**config.mk**
```make
export PLATFORM = asap7
export DESIGN_NAME = mac_rx_stream_out
export DESIGN_NICKNAME = d
export VERILOG_FILES = /design/src/rtl/mac_rx_stream_out_pkg.sv /design/src/rtl/mac_rx_skid_buf.sv /design/src/rtl/mac_rx_stream_out.sv
export SDC_FILE = /design/constraint.sdc
export NUM_CORES = 1
export LEC_CHECK = 0
export BUFFER_PORTS_ARGS = -buffer_cell BUFx4_ASAP7_75t_R
export CAP_MARGIN = 30
export CORE_MARGIN = 1
export CORE_UTILIZATION = 40
export CORNER = TC
export CTS_BUF_LIST = BUFx4_ASAP7_75t_R
export CTS_CLUSTER_DIAMETER = 10
export DETAILED_ROUTE_END_ITERATION = 10
export PLACE_DENSITY = 0.67
export SYNTH_ARGS = -nofsm -noshare
export SYNTH_HDL_FRONTEND = slang
export SYNTH_HIERARCHICAL = 1
export SYNTH_MINIMUM_KEEP_SIZE = 0
export SYNTH_SLANG_ARGS = --single-unit
```
**constraint.sdc**
```tcl
# times in ps, capacitances in fF
create_clock -name clk -period 420 [get_ports clk]
set_input_delay 21 -clock clk [delete_from_list [all_inputs] [get_ports clk]]
set_output_delay 21 -clock clk [all_outputs]
set_load 1 [all_outputs]
```
**src/rtl/mac_rx_stream_out_pkg.sv**
```systemverilog
// Shared definitions for the MAC receive stream drain stage:
// frame-length width, default length limit, FSM encodings and the buffer beat.
package mac_rx_stream_out_pkg;

    localparam int LEN_W       = 11;
    localparam int MAX_LEN_DEF = 1500;

    localparam logic [2:0] ST_IDLE     = 3'd0;
    localparam logic [2:0] ST_CHECK    = 3'd1;
    localparam logic [2:0] ST_READ     = 3'd2;
    localparam logic [2:0] ST_DRAIN    = 3'd3;
    localparam logic [2:0] ST_ACK      = 3'd4;
    localparam logic [2:0] ST_WAIT_CLR = 3'd5;
    localparam logic [2:0] ST_DROP     = 3'd6;

    typedef struct packed {
        logic       last;
        logic [7:0] data;
    } beat_t;

    function automatic logic len_ok(
        input logic [LEN_W-1:0] len,
        input logic [LEN_W-1:0] max_len
    );
        return (len != '0) && (len <= max_len);
    endfunction

endpackage

```
**src/rtl/mac_rx_skid_buf.sv**
```systemverilog
// Two-entry {last,data} FIFO between the MAC read port and the byte stream.
// The head entry stays put until it is handshaken, so the output is stall-stable.
module mac_rx_skid_buf
    import mac_rx_stream_out_pkg::*;
(
    input  logic       clk,
    input  logic       rst,
    input  logic       push,
    input  logic [8:0] wdata,
    output logic [1:0] occ,
    output logic       valid,
    input  logic       ready,
    output logic [8:0] rdata
);

    beat_t      mem [2];
    logic       wp;
    logic       rp;
    logic [1:0] count;
    logic       pop;

    assign pop   = valid & ready;
    assign valid = (count != 2'd0);
    assign occ   = count;
    assign rdata = mem[rp];

    always_ff @(posedge clk or negedge rst) begin
        if (!rst) begin
            mem[0] <= '0;
            mem[1] <= '0;
            wp     <= 1'b0;
            rp     <= 1'b0;
            count  <= 2'd0;
        end else begin
            if (push) begin
                mem[wp] <= beat_t'(wdata);
                wp      <= ~wp;
            end
            if (pop) rp <= ~rp;
            case ({push, pop})
                2'b10:   count <= count + 2'd1;
                2'b01:   count <= count - 2'd1;
                default: count <= count;
            endcase
        end
    end

endmodule

```
**src/rtl/mac_rx_stream_out.sv**
```systemverilog
// Drains completed frames from the receive MAC buffer into a valid/ready byte
// stream, acks the MAC once the frame has fully left, and drops illegal lengths.
module mac_rx_stream_out
    import mac_rx_stream_out_pkg::*;
#(
    parameter int MAX_LEN = MAX_LEN_DEF,
    parameter int CNT_W   = 16
) (
    input  logic             clk,
    input  logic             rst,
    input  logic             frame_received,
    input  logic [10:0]      rx_payload_len,
    input  logic [7:0]       mac_rx_data_out,
    output logic             read_en,
    output logic             frame_received_ack,
    output logic [7:0]       m_data,
    output logic             m_valid,
    output logic             m_last,
    input  logic             m_ready,
    output logic [10:0]      m_len,
    output logic [CNT_W-1:0] frame_count,
    output logic [CNT_W-1:0] drop_count
);

    localparam logic [LEN_W-1:0] MAX_L = LEN_W'(MAX_LEN);

    logic [2:0]       state;
    logic [LEN_W-1:0] rd_idx;
    logic             infl;
    logic             infl_last;
    logic [1:0]       occ;
    logic             pop;
    logic [2:0]       used;
    logic             credit;
    logic             is_last_rd;
    logic             drained;
    logic [8:0]       head;

    mac_rx_skid_buf u_buf (
        .clk   (clk),
        .rst   (rst),
        .push  (infl),
        .wdata ({infl_last, mac_rx_data_out}),
        .occ   (occ),
        .valid (m_valid),
        .ready (m_ready),
        .rdata (head)
    );

    assign m_data = head[7:0];
    assign m_last = head[8];
    assign pop    = m_valid & m_ready;

    // A byte leaving this cycle frees its slot, which keeps 1 byte/clk flowing.
    assign used   = {1'b0, occ} + {2'b0, infl};
    assign credit = (used < 3'd2) || ((used == 3'd2) && pop);

    assign is_last_rd = (rd_idx == m_len - 11'd1);
    assign read_en    = (state == ST_READ) && (rd_idx < m_len) && credit;

    // Buffer is empty after this edge: lets the ack follow the last beat by 1 clk.
    assign drained = !infl && ((occ == 2'd0) || ((occ == 2'd1) && pop));

    assign frame_received_ack = (state == ST_ACK) || (state == ST_DROP);

    always_ff @(posedge clk or negedge rst) begin
        if (!rst) begin
            state       <= ST_IDLE;
            rd_idx      <= '0;
            infl        <= 1'b0;
            infl_last   <= 1'b0;
            m_len       <= '0;
            frame_count <= '0;
            drop_count  <= '0;
        end else begin
            infl <= read_en;
            if (read_en) begin
                rd_idx    <= rd_idx + 11'd1;
                infl_last <= is_last_rd;
            end
            unique case (state)
                ST_IDLE: begin
                    if (frame_received) begin
                        m_len  <= rx_payload_len;
                        rd_idx <= '0;
                        state  <= ST_CHECK;
                    end
                end
                ST_CHECK: begin
                    state <= len_ok(m_len, MAX_L) ? ST_READ : ST_DROP;
                end
                ST_READ: begin
                    if (read_en && is_last_rd) state <= ST_DRAIN;
                end
                ST_DRAIN: begin
                    if (drained) state <= ST_ACK;
                end
                ST_ACK: begin
                    frame_count <= frame_count + CNT_W'(1);
                    state       <= ST_WAIT_CLR;
                end
                ST_DROP: begin
                    drop_count <= drop_count + CNT_W'(1);
                    state      <= ST_WAIT_CLR;
                end
                ST_WAIT_CLR: begin
                    if (!frame_received) state <= ST_IDLE;
                end
                default: state <= ST_IDLE;
            endcase
        end
    end

endmodule

```
==> impl_metrics.yaml, run 1 <==
sta:
  slew_violations: 0
  tns_ps: 0
  rsz0062_at_grt: "no"
  period_share_pct: 95.4
  min_period_ps: 401
  finalSetupViolations: 0
  tightest_slew_ps: 213
  clock.fmax_mhz: 2490
  finalHoldViolCount: 0
  fin_skew_ps: 4.46
  slew_headroom_pct: 33.4
layout:
  nNetsFinal: 663
  n_fill_cell: 831
  multi_input_area_um2: 30.3
  ff_latch_area_um2: 30.7
  drive_gt1_share_pct: 36.6
  area_growth_pct: 25.4
  diodes: 0
floorplanning:
  ios: 78
  num_rows: 47
  dieHeight_um: 14.8
  die_w_um: 14.8
  core_um2: 162
  dieArea_um2: 219
  start_util_pct: 40.5
power_and_ir_drop:
  power.total_mw: 0.943
  power_density_mw_per_mm2: 11500
  ir_worst_vdd_uv: 2880
  p_leak_nw: 62.4
grt:
  grt_pass1_wl_um: 2000
  grt_pass1_vias: 4394
  grt_use_total_pct: 7.19
  overflow: 0
  grt_max_degree: 82
placement:
  gp_congestion: 0.555
  dp_hpwl_um: 887
  io_buffers: 77
setup_path:
  cp_top_family: "buffers and inverters"
  worstSetupPathType: "reg2out"
  cp-end-kind: "primary output"
  worst-path-buf-inv: 3
  cp_max_fo: 7
  slowest_delay_ps: 79
  worstPathCellList: "INVx1 -> AND2x2 -> MAJx2 -> OR4x1 -> OAI21x1 -> INVx2 -> BUFx4"
  cp.required_ps: 399
  crit_arrival_ps: 380
  start_kind: "flop"
  cp_slowest_cell: "DFFASRHQNx1"
clock_tree:
  clock_path_buffers: 2
  post-cts-setup-buffers: 0
  cts_num_sinks: 81
  cts_root_buf: "BUFx4"
  htreeDepth: 3
  cts_tree: "built"
  clk_pin_slew_ps: 26
  cts_buffers: 9
  clk_latency_ps: 65
  cts_resized: 0
drt:
  drt_first_pass_iters: 3
  viasPerCell: 6.24
  route.detailed.drc: 0
  final_antenna_net_count: 0
  dr_total_vias: 4611
  wire_per_inst_um: 1.66
  wirelength_um: 1230
  drtIter0Drc: 122
hold_path:
  hold_class: "in2async"
yosys:
  synth_area_um2: 65.5
  synth.distinct_cells: 34
  synth_most_common_cell: "DFFASRHQNx1"
  yosys_warnings: 33
  yosysSeqAreaShare_pct: 46.9
  synth_flop_cell: "DFFASRHQNx1"
  ys_top_cells_by_area: "DFFASRHQNx1, XNOR2x2, AO21x1, INVx1, OR3x1"
  avgSynthCellArea_um2: 0.144
  yosysTopAreaCell: "DFFASRHQNx1"
  async_flop_share_pct: 100
  synth_top_cell_area_share_pct: 46.9
  postSynthCellCount: 456
  ys_ff_latch: 81
  synthTopCellsByCount: "DFFASRHQNx1, INVx1, AO21x1, XNOR2x2, OR3x1"
flow_run:
  max-cap-violations: 0
run_status:
  status: "completed"
==> flip-flops by register name (all words and copies together), names as in the netlist <==
| name | flops |
|---|---|
| u_buf/mem | 18 |
| drop_count | 16 |
| frame_count | 16 |
| m_len | 11 |
| rd_idx | 11 |
| state | 3 |
| u_buf/occ | 2 |
| infl | 1 |
| infl_last | 1 |
| u_buf/rp | 1 |
| u_buf/wp | 1 |
==> through the flow <==
stage	area (µm²)	hold WS (ps)	std cells	utilization (%)	setup slack, ps
after global routing	82.1	5.26	739	50.8	2.85
final	82.1	0.417	739	50.8	19.1
after floorplan	68.9	-0.163	535	-	50.9
after global placement	78.7	54.5	695	48.6	37.0
after CTS	82.1	8.05	739	50.8	17.5
after detailed placement	78.7	54.8	695	48.6	33.4
==> worst register-to-register path, stage delays in order, from the launching register on <==
cell and delay, ps:
DFFASRHQNx1 86, INVx2 26, OR5x1 54, OR3x1 48, OR4x1 49, OR5x1 60
OR3x1 38, XNOR2x1 13
==> path summary, 6_finish.rpt <==
path / from / endpoint / slack [ps] / depth (start not counted)
max: m_len[5] / read_en / 19 / 7
min: rst / u_buf/mem[12] / 0.4 / 2
max reg2reg: state[1] / frame_count[15] / 30 / 7
min reg2reg: rd_idx[10] / rd_idx[10] / 62 / 1
max in group asynchronous: rst / rd_idx[0] / 359 / 2
min in group clk: m_ready / u_buf/rp / 12 / 3
==> cells by family (layout without fill, tap and decap cells) <==
kind of cell | after synthesis | in the layout | share of synthesized area, %
DFF | 81 | 81 | 46.9
adders and majority gates | 4 | 4 | 0.802
and+or+nand+nor | 151 | 151 | 21.1
xor gates and xnor gates | 42 | 42 | 10.3
AOI/OAI and AO/OA | 90 | 90 | 14.0
buffers and inverters | 86 | 196 | 6.66
other | 2 | 81 | 0.134
==> final cells by class <==
| class | count | area share [%] |
|---|---|---|
| flip-flops and latches | 81 | 37.4 |
| tie cells | 81 | 4.32 |
| well taps | 94 | 3.34 |
| multi-input cells | 287 | 36.9 |
| clock inverters | 7 | 0.568 |
| clock buffers | 9 | 1.12 |
| repair buffers | 109 | 12.5 |
| inverters | 71 | 3.85 |
==> placed cells by master (no fill, tap or decap), types with 9 or more instances in the layout <==
cell / count
BUFx4: 86
DFFASRHQNx1: 81
TIEHIx1: 81
INVx1: 67
AO21x1: 41
XNOR2x2: 36
OR3x1: 30
BUFx2: 28
AND2x2: 26
AND3x1: 23
NOR2x1: 19
NAND2x1: 19
OAI21x1: 16
OA21x2: 15
OR2x2: 10
OR4x1: 9
INVx2: 9
==> where the power goes <==
group	internal (mW)	switching [mW]
sequential	0.260	0.0717
combinational	0.273	0.215
clock	0.0441	0.0799
==> per-layer routing <==
layer / track usage [%] / routed length [µm] / up-vias
M1: - / - / 1780
M2: 15.4 / 461 / 2544
M3: 14.7 / 628 / 225
M4: 2.55 / 95 / 62
M5: 2.40 / 45 / 0
M6: 0 / 0 / 0
M7: 0 / 0 / -
==> timing repair <==
action,in CTS,in global routing
endpoints found under the hold margin,73,0
hold buffers,28,0
endpoints found under the setup margin,0,0
(Power assumes the default switching activity.)
==> run 2: changes to the inputs <==
- CELL_PAD_IN_SITES_DETAIL_PLACEMENT: not set -> 0
- CELL_PAD_IN_SITES_GLOBAL_PLACEMENT: not set -> 2
- PLACE_DENSITY: 0.67 -> 0.9
==> run 2 against run 1 <==
Sequential power barely moved. Largest cell class unchanged. Critical path type unchanged. Clock skew fell by 0.11 ps. Non-clock buffer count did not move. Critical endpoint unchanged.
==> impl_metrics.yaml, run 2 (same netlist as run 1, synthesis figures left out) <==
drt:
  wirelength_m2_um: 463
  wl_m3_um: 629
  route.detailed.drc: 0
  m4_wirelength_um: 107
  wire_per_inst_um: 1.67
  drtIter0Drc: 91
  dr_total_vias: 4608
  drt_first_pass_iters: 4
  wirelength_um: 1240
  final_antenna_net_count: 0
  viasPerCell: 6.24
setup_path:
  start_kind: "flop"
  cp-end-kind: "primary output"
  cp_slowest_cell: "DFFASRHQNx1"
  ff2ff_setup_slack_ps: 31
  crit_arrival_ps: 383
  worstPathCellList: "OA211x2 -> OA22x2 -> OA211x2 -> OAI21x1 -> INVx2 -> BUFx4"
  worst-path-buf-inv: 2
  worstSetupPathType: "reg2out"
  cp_top_family: "compound AO/OA/AOI/OAI gates"
  slowest_delay_ps: 90
  crit_top_cell: "OA211x2"
  cp.required_ps: 399
  cp_max_fo: 8
layout:
  layout_common_cells: "BUFx4, DFFASRHQNx1, TIEHIx1"
  final_common_cell: "BUFx4"
  diodes: 0
  top_register: "u_buf/mem"
  nNetsFinal: 663
  area_growth_pct: 25.5
  final_core_util_pct: 50.8
  drive_gt1_share_pct: 36.5
  top_regs: "u_buf/mem (18), drop_count (16), frame_count (16)"
  largest_reg_flops: 18
clock_tree:
  clock_path_buffers: 2
  cts_num_sinks: 81
  htreeDepth: 3
  clk_latency_ps: 64
  clk_pin_slew_ps: 23
  cts_resized: 0
  cts_tree: "built"
  cts_root_buf: "BUFx4"
  cts_buffers: 9
power_and_ir_drop:
  seqPwrFrac_pct: 34.9
  p_int_mw: 0.585
  clkPwrFrac_pct: 13.3
  p_leak_nw: 62.7
  swShare_pct: 38.1
  netSwitchingPower_mw: 0.360
  ir_worst_vdd_uv: 2790
  power_frac_comb_pct: 51.8
  power.total_mw: 0.946
  power_density_mw_per_mm2: 11500
floorplanning:
  dieArea_um2: 219
  num_rows: 47
  core_um2: 162
  dieHeight_um: 14.8
  start_util_pct: 40.5
  die_w_um: 14.8
  ios: 78
flow_run:
  max-cap-violations: 0
grt:
  grt_use_total_pct: 7.23
  grt_pass1_wl_um: 2040
  grt_pass1_vias: 4519
  overflow: 0
  grt_max_degree: 82
sta:
  tns_ps: 0
  whs_ps: 2.53
  finalSetupViolations: 0
  slew_violations: 0
  tightest_slew_ps: 211
  min_period_ps: 403
  fin_skew_ps: 4.35
  slew_headroom_pct: 33.9
  finalHoldViolCount: 0
  period_share_pct: 96.1
  rsz0062_at_grt: "no"
  clock.fmax_mhz: 2480
hold_path:
  hold_class: "in2async"
placement:
  dp_hpwl_um: 895
  gp_congestion: 0.563
  io_buffers: 77
run_status:
  status: "completed"
==> run 2: cell count changes in the layout (fill, tap and decap cells not counted), sizes merged <==
cell  before  now
INV       78   75
BUF      118  120
==> run 2: repair_timing <==
item / 4_1_cts / 5_1_grt
setup buffers: 1 / 0
setup endpoints to repair: 1 / 0
endpoints found under the hold margin: 55 / 0
hold buffers: 27 / 0
==> run 2: layout make-up <==
class / count / area (µm²)
clock inverters: 4 / 0.262
repair buffers: 109 / 10.3
fillers: 897 / 79.6
flip-flops and latches: 81 / 30.7
multi-input cells: 287 / 30.3
well taps: 94 / 2.74
tie cells: 81 / 3.54
clock buffers: 11 / 1.12
inverters: 71 / 3.16
==> run 2: stage by stage <==
stage	worst slack, ps	cell area (µm²)	instances
2_1_floorplan	50.9	68.9	535
3_3_place_gp	36.3	78.7	695
3_5_place_dp	31.1	78.7	695
4_1_cts	15.8	82.2	738
5_1_grt	5.03	82.2	738
6_report	16.5	82.2	738
==> run 2: worst paths after layout <==
check / startpoint / cells past startpoint / endpoint
setup reg to reg: state[1] / 7 / frame_count[15]
max in group asynchronous: rst / 2 / frame_count[4]
setup / recovery: rd_idx[0] / 6 / read_en
hold / removal: rst / 2 / u_buf/mem[11]
min in group clk: mac_rx_data_out[3] / 3 / u_buf/mem[12]
hold reg to reg: rd_idx[10] / 1 / rd_idx[10]
==> run 2: worst register-to-register path: stages (launching register included) <==
cell,delay (ps)
DFFASRHQNx1,85
INVx2,26
OR5x1,54
OR3x1,49
OR4x1,49
OR5x1,60
OR3x1,38
XNOR2x1,14
==> run 2: power groups by stage <==
stage	Combinational (mW)	Sequential [mW]	Clock [mW]
after floorplan	0.379	0.314	0
after global placement	0.480	0.336	0
after detailed placement	0.484	0.338	0
after CTS	0.494	0.331	0.129
after global routing	0.515	0.335	0.136
final	0.490	0.330	0.126
==> run 2: metal layers <==
metal / global-route usage (%) / share of wire, %
M4: 2.31 / 8.7
M3: 15.3 / 51
M2: 15.2 / 37
M5: 2.40 / 3.0
M6: 0 / 0
M7: 0 / 0
==> run 3: changes to the inputs <==
- REMOVE_ABC_BUFFERS: not set -> 1
==> run 3 against run 2 <==
Fmax increased by 4.2%. Combinational power about the same. Design area about the same. Global-route usage decreased by 0.20 points. Utilization about the same. Power decreased by 0.38%. Sequential power about the same. Register-to-register slack improved by 12 ps. Non-clock buffer count increased by 1. Worst setup slack improved by 16 ps. Critical endpoint unchanged.
==> impl_metrics.yaml, run 3 (same netlist as run 1, synthesis figures left out) <==
grt:
  grt_pass1_vias: 4347
  overflow: 0
  grt_use_total_pct: 7.03
  grt_pass1_wl_um: 1980
  grt_max_degree: 82
layout:
  top_register: "u_buf/mem"
  final_core_util_pct: 50.8
  area_growth_pct: 25.6
  diodes: 0
  largest_reg_flops: 18
  fin_cells: 740
  final_common_cell: "BUFx4"
  top_regs: "u_buf/mem (18), drop_count (16), frame_count (16)"
  drive_gt1_share_pct: 36.7
  n_fill_cell: 883
  layout_common_cells: "BUFx4, DFFASRHQNx1, TIEHIx1"
  nNetsFinal: 664
power_and_ir_drop:
  ir_worst_vdd_uv: 2920
  power.total_mw: 0.942
  netSwitchingPower_mw: 0.363
  power_density_mw_per_mm2: 11500
  clkPwrFrac_pct: 13.5
  p_leak_nw: 62.6
  power_frac_comb_pct: 51.7
  p_int_mw: 0.579
  swShare_pct: 38.6
  seqPwrFrac_pct: 34.9
floorplanning:
  start_util_pct: 40.5
  dieArea_um2: 219
  die_w_um: 14.8
  dieHeight_um: 14.8
  core_um2: 162
  num_rows: 47
  ios: 78
setup_path:
  start_kind: "flop"
  cp.required_ps: 399
  cp-end-kind: "primary output"
  crit_arrival_ps: 366
  reg2reg_depth: 8
  worstSetupPathType: "reg2out"
  cp_max_fo: 7
drt:
  drt_first_pass_iters: 2
  wirelength_um: 1220
  final_antenna_net_count: 0
  viasPerCell: 6.20
  dr_total_vias: 4590
  drtIter0Drc: 63
  route.detailed.drc: 0
  wire_per_inst_um: 1.65
flow_run:
  max-cap-violations: 0
placement:
  dpl_worst_slack_ps: 46.8
  dp.cells: 696
  dp_hpwl_um: 878
  gp_congestion: 0.550
  io_buffers: 77
clock_tree:
  clk_latency_ps: 65
  clk_pin_slew_ps: 26
  cts_buffers: 9
  cts_num_sinks: 81
  clock_path_buffers: 2
  post-cts-setup-buffers: 0
  cts_tree: "built"
  htreeDepth: 3
  cts_root_buf: "BUFx4"
sta:
  period_share_pct: 92.2
  slew_headroom_pct: 40.4
  setup_ws_ps: 32.8
  clock.fmax_mhz: 2580
  fin_skew_ps: 4.03
  min_period_ps: 387
  finalHoldViolCount: 0
  tns_ps: 0
  finalSetupViolations: 0
  tightest_slew_ps: 191
  slew_violations: 0
  rsz0062_at_grt: "no"
hold_path:
  hold_class: "in2async"
run_status:
  status: "completed"
[run 3: changes by cell type in the layout (fill, tap and decap cells not counted), sizes merged]
cell and delta:
BUF -1, INV +3
[run 3: per-layer routing]
layer	routed length, µm	share of wire, %	GRT usage, %	up-vias
M1	-	-	-	1784
M2	474	39	15.0	2560
M3	607	50	14.3	196
M4	90	7.4	2.07	50
M5	49	4.0	2.94	0
M6	0	0	0	0
M7	0	0	0	-
[run 3: path summary, 6_finish.rpt]
kind                                  from  slack [ps]         endpoint
worst max-delay path              m_len[5]          33          read_en
worst min-delay path                   rst           7  frame_count[14]
worst max register to register    state[1]          43   drop_count[15]
worst min register to register  rd_idx[10]          61       rd_idx[10]
max in group asynchronous              rst         368        rd_idx[9]
min in group clk                   m_ready          10         u_buf/rp
[run 3: critical path, stage by stage, from the launching register on]
cell         delay, ps
DFFASRHQNx1         79
INVx1               35
AND2x2              32
MAJx2               27
OR4x1               40
OAI21x1             28
INVx2               26
BUFx4               33
[run 3: power by group through the flow]
stage	Clock, mW	Sequential, mW	Combinational [mW]
floorplan	0	0.331	0.346
global placement	0	0.333	0.482
detailed placement	0	0.335	0.485
CTS	0.130	0.329	0.491
global route	0.137	0.334	0.513
finish	0.127	0.328	0.487
[run 3: layout make-up]
cell class              instances  area, µm²  area share, %
flip-flops and latches         81       30.7           37.4
multi-input cells             287       30.3           36.9
repair buffers                110       10.3           12.6
tie cells                      81       3.54           4.31
inverters                      71       3.16           3.85
well taps                      94       2.74           3.34
clock buffers                   9      0.919           1.12
clock inverters                 7      0.481          0.585
[run 3: metrics by stage]
| stage | hold slack (ps) | area [µm²] |
|---|---|---|
| 3_3_place_gp | 54.7 | 78.7 |
| 5_1_grt | 6.24 | 82.2 |
| 6_report | 7.38 | 82.2 |
| 4_1_cts | 7.61 | 82.2 |
| 2_1_floorplan | -0.163 | 67.7 |
| 3_5_place_dp | 54.7 | 78.7 |
[run 3: timing repair]
action,4_1_cts,5_1_grt
hold buffers,28,0
endpoints found under the hold margin,86,0
resized for setup,0,0
